`src/rtl/memory_arbiter.sv`:
```
// RAM-side arbiter for the icache and dcache request ports. It issues one registered RAM
// transaction at a time, holds each requester's wait until the RAM answers, and stops dcache from starving icache.
module memory_arbiter #(
  parameter int STARVE_LIMIT = 4
) (
  input  logic        CLK,
  input  logic        nRST,
  input  logic        iREN,
  input  logic [31:0] iaddr,
  output logic        iwait,
  output logic [31:0] iload,
  input  logic        dREN,
  input  logic        dWEN,
  input  logic [31:0] daddr,
  input  logic [31:0] dstore,
  output logic        dwait,
  output logic [31:0] dload,
  output logic        ramREN,
  output logic        ramWEN,
  output logic [31:0] ramaddr,
  output logic [31:0] ramstore,
  input  logic [31:0] ramload,
  input  logic [1:0]  ramstate,
  output logic        memerr
);

  localparam logic [1:0] IDLE = 2'd0;
  localparam logic [1:0] IGNT = 2'd1;
  localparam logic [1:0] DGNT = 2'd2;

  localparam logic [1:0] RAM_ACCESS = 2'd2;
  localparam logic [1:0] RAM_ERROR  = 2'd3;

  localparam logic [3:0] LIMIT = STARVE_LIMIT[3:0];

  logic [1:0]  state_q, state_d;
  logic [3:0]  starve_cnt_q, starve_cnt_d;
  logic        ram_ren_q, ram_ren_d;
  logic        ram_wen_q, ram_wen_d;
  logic [31:0] ram_addr_q, ram_addr_d;
  logic [31:0] ram_store_q, ram_store_d;

  logic data_req;
  logic starved;
  logic ram_done;
  logic i_active;
  logic d_active;

  always_comb begin
    data_req = dREN | dWEN;
    starved  = iREN && (starve_cnt_q == LIMIT);
    ram_done = (ramstate == RAM_ACCESS) || (ramstate == RAM_ERROR);
    // A grant whose requester has dropped its request is an abort, not a completion.
    i_active = (state_q == IGNT) && iREN;
    d_active = (state_q == DGNT) && data_req;
  end

  always_comb begin
    state_d      = state_q;
    starve_cnt_d = starve_cnt_q;
    ram_ren_d    = ram_ren_q;
    ram_wen_d    = ram_wen_q;
    ram_addr_d   = ram_addr_q;
    ram_store_d  = ram_store_q;
    case (state_q)
      IDLE: begin
        if (!iREN) starve_cnt_d = 4'd0;
        if (data_req && !starved) begin
          state_d     = DGNT;
          ram_ren_d   = dREN;
          ram_wen_d   = dWEN;
          ram_addr_d  = daddr;
          ram_store_d = dstore;
        end else if (iREN) begin
          state_d     = IGNT;
          ram_ren_d   = 1'b1;
          ram_wen_d   = 1'b0;
          ram_addr_d  = iaddr;
          ram_store_d = 32'd0;
        end
      end
      IGNT: begin
        if (!iREN || ram_done) begin
          state_d   = IDLE;
          ram_ren_d = 1'b0;
          ram_wen_d = 1'b0;
          if (iREN) starve_cnt_d = 4'd0;
        end
      end
      DGNT: begin
        if (!data_req || ram_done) begin
          state_d   = IDLE;
          ram_ren_d = 1'b0;
          ram_wen_d = 1'b0;
          if (data_req && iREN && (starve_cnt_q != LIMIT))
            starve_cnt_d = starve_cnt_q + 4'd1;
        end
      end
      default: begin
        state_d   = IDLE;
        ram_ren_d = 1'b0;
        ram_wen_d = 1'b0;
      end
    endcase
  end

  always_ff @(posedge CLK or negedge nRST) begin
    if (!nRST) begin
      state_q      <= IDLE;
      starve_cnt_q <= 4'd0;
      ram_ren_q    <= 1'b0;
      ram_wen_q    <= 1'b0;
      ram_addr_q   <= 32'd0;
      ram_store_q  <= 32'd0;
    end else begin
      state_q      <= state_d;
      starve_cnt_q <= starve_cnt_d;
      ram_ren_q    <= ram_ren_d;
      ram_wen_q    <= ram_wen_d;
      ram_addr_q   <= ram_addr_d;
      ram_store_q  <= ram_store_d;
    end
  end

  always_comb begin
    iwait    = iREN && !(i_active && ram_done);
    iload    = (i_active && (ramstate == RAM_ACCESS)) ? ramload : 32'd0;
    dwait    = data_req && !(d_active && ram_done);
    dload    = (d_active && dREN && (ramstate == RAM_ACCESS)) ? ramload : 32'd0;
    memerr   = (i_active || d_active) && (ramstate == RAM_ERROR);
    ramREN   = ram_ren_q;
    ramWEN   = ram_wen_q;
    ramaddr  = ram_addr_q;
    ramstore = ram_store_q;
  end

endmodule
```
`config.mk`:
```
export PLATFORM = ihp-sg13g2
export DESIGN_NAME = memory_arbiter
export DESIGN_NICKNAME = d
export VERILOG_FILES = /design/src/rtl/memory_arbiter.sv
export SDC_FILE = /design/constraint.sdc
export NUM_CORES = 1
export LEC_CHECK = 0
export BUFFER_PORTS_ARGS = -buffer_cell sg13g2_buf_4
export CORE_MARGIN = 20
export CORE_UTILIZATION = 50
export DETAILED_ROUTE_END_ITERATION = 16
export MAX_ROUTING_LAYER = Metal4
export PLACE_DENSITY = 0.88
export SYNTH_ARGS = -nofsm -noshare
export SYNTH_HDL_FRONTEND = slang
export SYNTH_SLANG_ARGS = --single-unit
```
`constraint.sdc`:
```
create_clock -name CLK -period 1.6 [get_ports CLK]
set_input_delay 0.24 -clock CLK [delete_from_list [all_inputs] [get_ports CLK]]
set_output_delay 0.24 -clock CLK [all_outputs]
set_load 0.005 [all_outputs]
```
==> results.txt <==
The post-synthesis average cell area is around 16 µm². The worst setup slack before clock tree synthesis came out at 0.143 ns. For this block, the via count after detailed routing is 4,273. The final hold violation count is 0. The checks that failed: max-fanout violations. The power density over the cells came out at 666 mW/mm². The number of detailed-routing iterations run before antenna repair is 4.

The overall die width is 162 µm. The synthesis-stage register bit count is slightly above 70. For this run, the slowest stage of the critical path takes 0.22 ns. The core area came out at 0.0143 mm². The via count normalized by instance count came out at 5.43. In this run the remaining antenna-violating nets after routing total 0. Summed over all layers, the routed wires come to 22,800 µm. The tightest min-delay check is of the input pin to flip-flop type.

The synthesized area is 0.00748 mm². The clock insertion delay at the later pin of the skew report came out at 0.32 ns. The number of pins exceeding their max-slew limit in the final report is 0. The analysis attributes to cell leakage a power of 293 nW. For the pin with the worst max-slew slack, the measured transition is between 0.2 and 0.25 ns. The number of buffers inserted by port buffering came out at 267. In this run the worst path has a maximum fanout of 7.

The clock tree buffer depth is 2. The root buffer cell chosen for the clock tree is sg13g2_buf_4. The global-route wire length before repair is 33,200 µm.

The final weighted congestion in routability-driven placement came out at 0.805. The critical path is of the flip-flop to output pin type. The buffer and inverter count on the worst path came out at 3. The number of antenna cells inserted is 0.

The total die area is around 0.026 mm². The DRC violations left is 0. The sequential element share of the synthesized area is about 47%. The sequential cell area in the final layout came out at 0.00353 mm².

Global routing used 15.9% of the available tracks. The area growth from synthesis to layout came out at 55.1%. The required time at the endpoint of the critical path is 1.36 ns. For this run, the leading register cell type out of synthesis is sg13g2_dfrbpq_1. The highest-delay cell along the critical path is sg13g2_dfrbpq_1. Headroom to the max-slew limit came out at 90.1%. The cell type with the highest aggregate area in the netlist is sg13g2_dfrbpq_1. The end of the worst register-to-register path is ramaddr[19]$_DFFE_PN0P_. Cells fill 81.2% of the core in the end. The worst path meets setup with 0.0683 ns of slack.

The die is 162 µm tall. Counting distinct cell types in the post-synthesis netlist gives 31. The final critical path takes up 95.7% of the cycle. The number of sinks on the clock net came out at 72. The depth of the most critical reg-to-reg path came out at 7. The number of maximum-capacitance violations came out at 0. Entering global routing, the biggest net connects 17 pins. The startpoint of the worst-slack reg-to-reg timing path is starve_cnt_q[2]$_DFFE_PN0P_. VDD sags by at most 16.6 mV. The average wire per cell in the routed design is 29.0 µm.

The via count of the first global-routing pass is 4,375. The signal on the critical path passes through nor2b_2, nand2_2, nor3_2, buf_2, buf_2, and2_1, buf_4. The critical path arrival came out at roughly 1.3 ns. The estimated wirelength of the detail-placed design came out at slightly below 20,000 µm.

The setup violation total in the final timing report came out at 0. The category of cells accounting for the largest share of critical-path delay is simple AND/OR/NAND/NOR gates. The number of max-fanout violations in the final report is 1. Clock skew on the completed layout was measured at around 0.0024 ns. The fmax is 653 MHz. The initial antenna violation count came out at 0. The total grt overflow came out at 0. The site row count is 31. The net count of the finished layout came out at approximately 900. In the final layout, the share of cells above drive strength 1 is 43.6%. The final critical-path required period came out at 1.53 ns. In this run the register-to-register setup slack is 0.31 ns. The destination of the worst hold path is ramaddr[29]$_DFFE_PN0P_. STA classifies the critical path endpoint as an output pin. The number of fill cells in the layout came out at 557.

By instance count, the leading cell after synthesis is sg13g2_nand2_1. The startpoint identified for the worst hold timing path is iaddr[29]. The summed negative setup slack over all endpoints is 0 ns.

The footprint of the multi-input gates is 0.00289 mm². The run finished, with violations left. The clock tree synthesis step divided the H-tree into 4 levels.

The post-synthesis instance total came out at 454. Counting instances in the post-synthesis netlist gives the leading cell types as sg13g2_nand2_1, sg13g2_dfrbpq_1, sg13g2_and2_1. The number of warning messages in the yosys log is 1. The effective utilization at floorplan came out at 52.3%. 268 I/O pins were placed. The number of well taps came out at 0. The number of nets produced by synthesis came out at between 500 and 600. The cell depth of the worst hold path is 3.

The CTS tree is done. The most prevalent standard cell on the critical path is sg13g2_buf_2. The number of clock buffers inserted by TritonCTS is 17. Of the post-synthesis cell area, the dominant cell type holds between 40% and 50%. STA classifies the critical path startpoint as a flip-flop.

After clock tree synthesis, the clock-pin slew on the worst setup and hold paths is 0.03 ns. The DRC marker count from the first detailed-route iteration came out at 245. In the post-synthesis netlist, the biggest area contributors are sg13g2_dfrbpq_1, sg13g2_nand2_1, sg13g2_and2_1.
-- logic make-up after synthesis --
family | after synthesis | share of synthesized area, %
and+or+nand+nor | 194 | 21.5
buffers and inverters | 72 | 14.2
AOI/OAI and AO/OA | 115 | 16.9
DFF | 72 | 47.2
muxes | 1 | 0.243
-- final cells by class --
type	count	area share (%)
repair buffers	342	39.1
clock inverters	8	0.376
clock buffers	17	3.38
multi-input cells	310	24.9
flip-flops and latches	72	30.4
inverters	38	1.80
-- where the power goes --
group          internal (mW)  switching, mW  total, mW
clock network          0.766          0.489       1.26
registers               3.55          0.323       3.87
logic                   1.41           1.19       2.60
-- cells in the final DEF (no fill, tap or decap), types with 2 or more instances in the layout --
cell / instances
sg13g2_nor2b_2: 2
sg13g2_buf_2: 16
sg13g2_buf_4: 270
sg13g2_buf_1: 53
sg13g2_and2_1: 69
sg13g2_nand3_1: 3
sg13g2_a21oi_2: 28
sg13g2_a22oi_1: 33
sg13g2_nor2_1: 8
sg13g2_inv_1: 45
sg13g2_nand2_2: 2
sg13g2_a21oi_1: 11
sg13g2_nand2_1: 99
sg13g2_buf_8: 20
sg13g2_o21ai_1: 41
sg13g2_dfrbpq_1: 71
-- metal layers --
layer	GRT usage, %	wire, µm	vias up
Metal5	-	0	-
Metal3	17.8	10100	102
Metal2	29.4	12100	1964
Metal4	0.0524	609	0
Metal1	-	-	2207
-- flip-flops by register name (all words and copies together), names as in the netlist --
| name | flops |
|---|---|
| ramstore | 32 |
| state_q | 2 |
| starve_cnt_q | 4 |
| ramREN | 1 |
| ramWEN | 1 |
| ramaddr | 32 |
-- worst min-delay path: stages --
cell and delay (ns):
sg13g2_buf_4 0.06, sg13g2_nand2_1 0.03, sg13g2_a22oi_1 0.04
-- worst max-delay path by stage --
| stage | from | to | slack, ns | cells past startpoint |
|---|---|---|---|---|
| 6_report | state_q[0]$_DFFE_PN0P_ | iload[23] | 0.07 | 7 |
| 5_1_grt | state_q[0]$_DFFE_PN0P_ | iload[25] | -0.007 | 7 |
| 4_1_cts | state_q[0]$_DFFE_PN0P_ | iload[14] | -0.02 | 6 |
| 3_5_place_dp | state_q[1]$_DFFE_PN0P_ | dload[25] | 0.14 | 5 |
| 3_3_place_gp | dREN | dload[27] | 0.21 | 6 |
| 2_1_floorplan | ramstate[1] | dload[10] | 0.48 | 5 |
-- per-stage QoR --
| stage | instances | power (mW) | hold slack, ns | area (µm²) |
|---|---|---|---|---|
| 4_1_cts | 783 | 7.74 | 0.0714 | 11500 |
| 3_3_place_gp | 755 | 6.33 | 0.273 | 11100 |
| 6_report | 787 | 7.72 | 0.0832 | 11600 |
| 5_1_grt | 787 | 8.12 | 0.0613 | 11600 |
| 3_5_place_dp | 755 | 6.46 | 0.278 | 11100 |
| 2_1_floorplan | 454 | 5.18 | 0.270 | 7480 |
-- what timing repair did --
item,4_1_cts,5_1_grt
pin swaps,1,2
hold buffers,0,0
setup buffers,3,4
resized for setup,0,8
endpoints found under the setup margin,51,42
No activity file was read; power rests on OpenSTA's default activity.
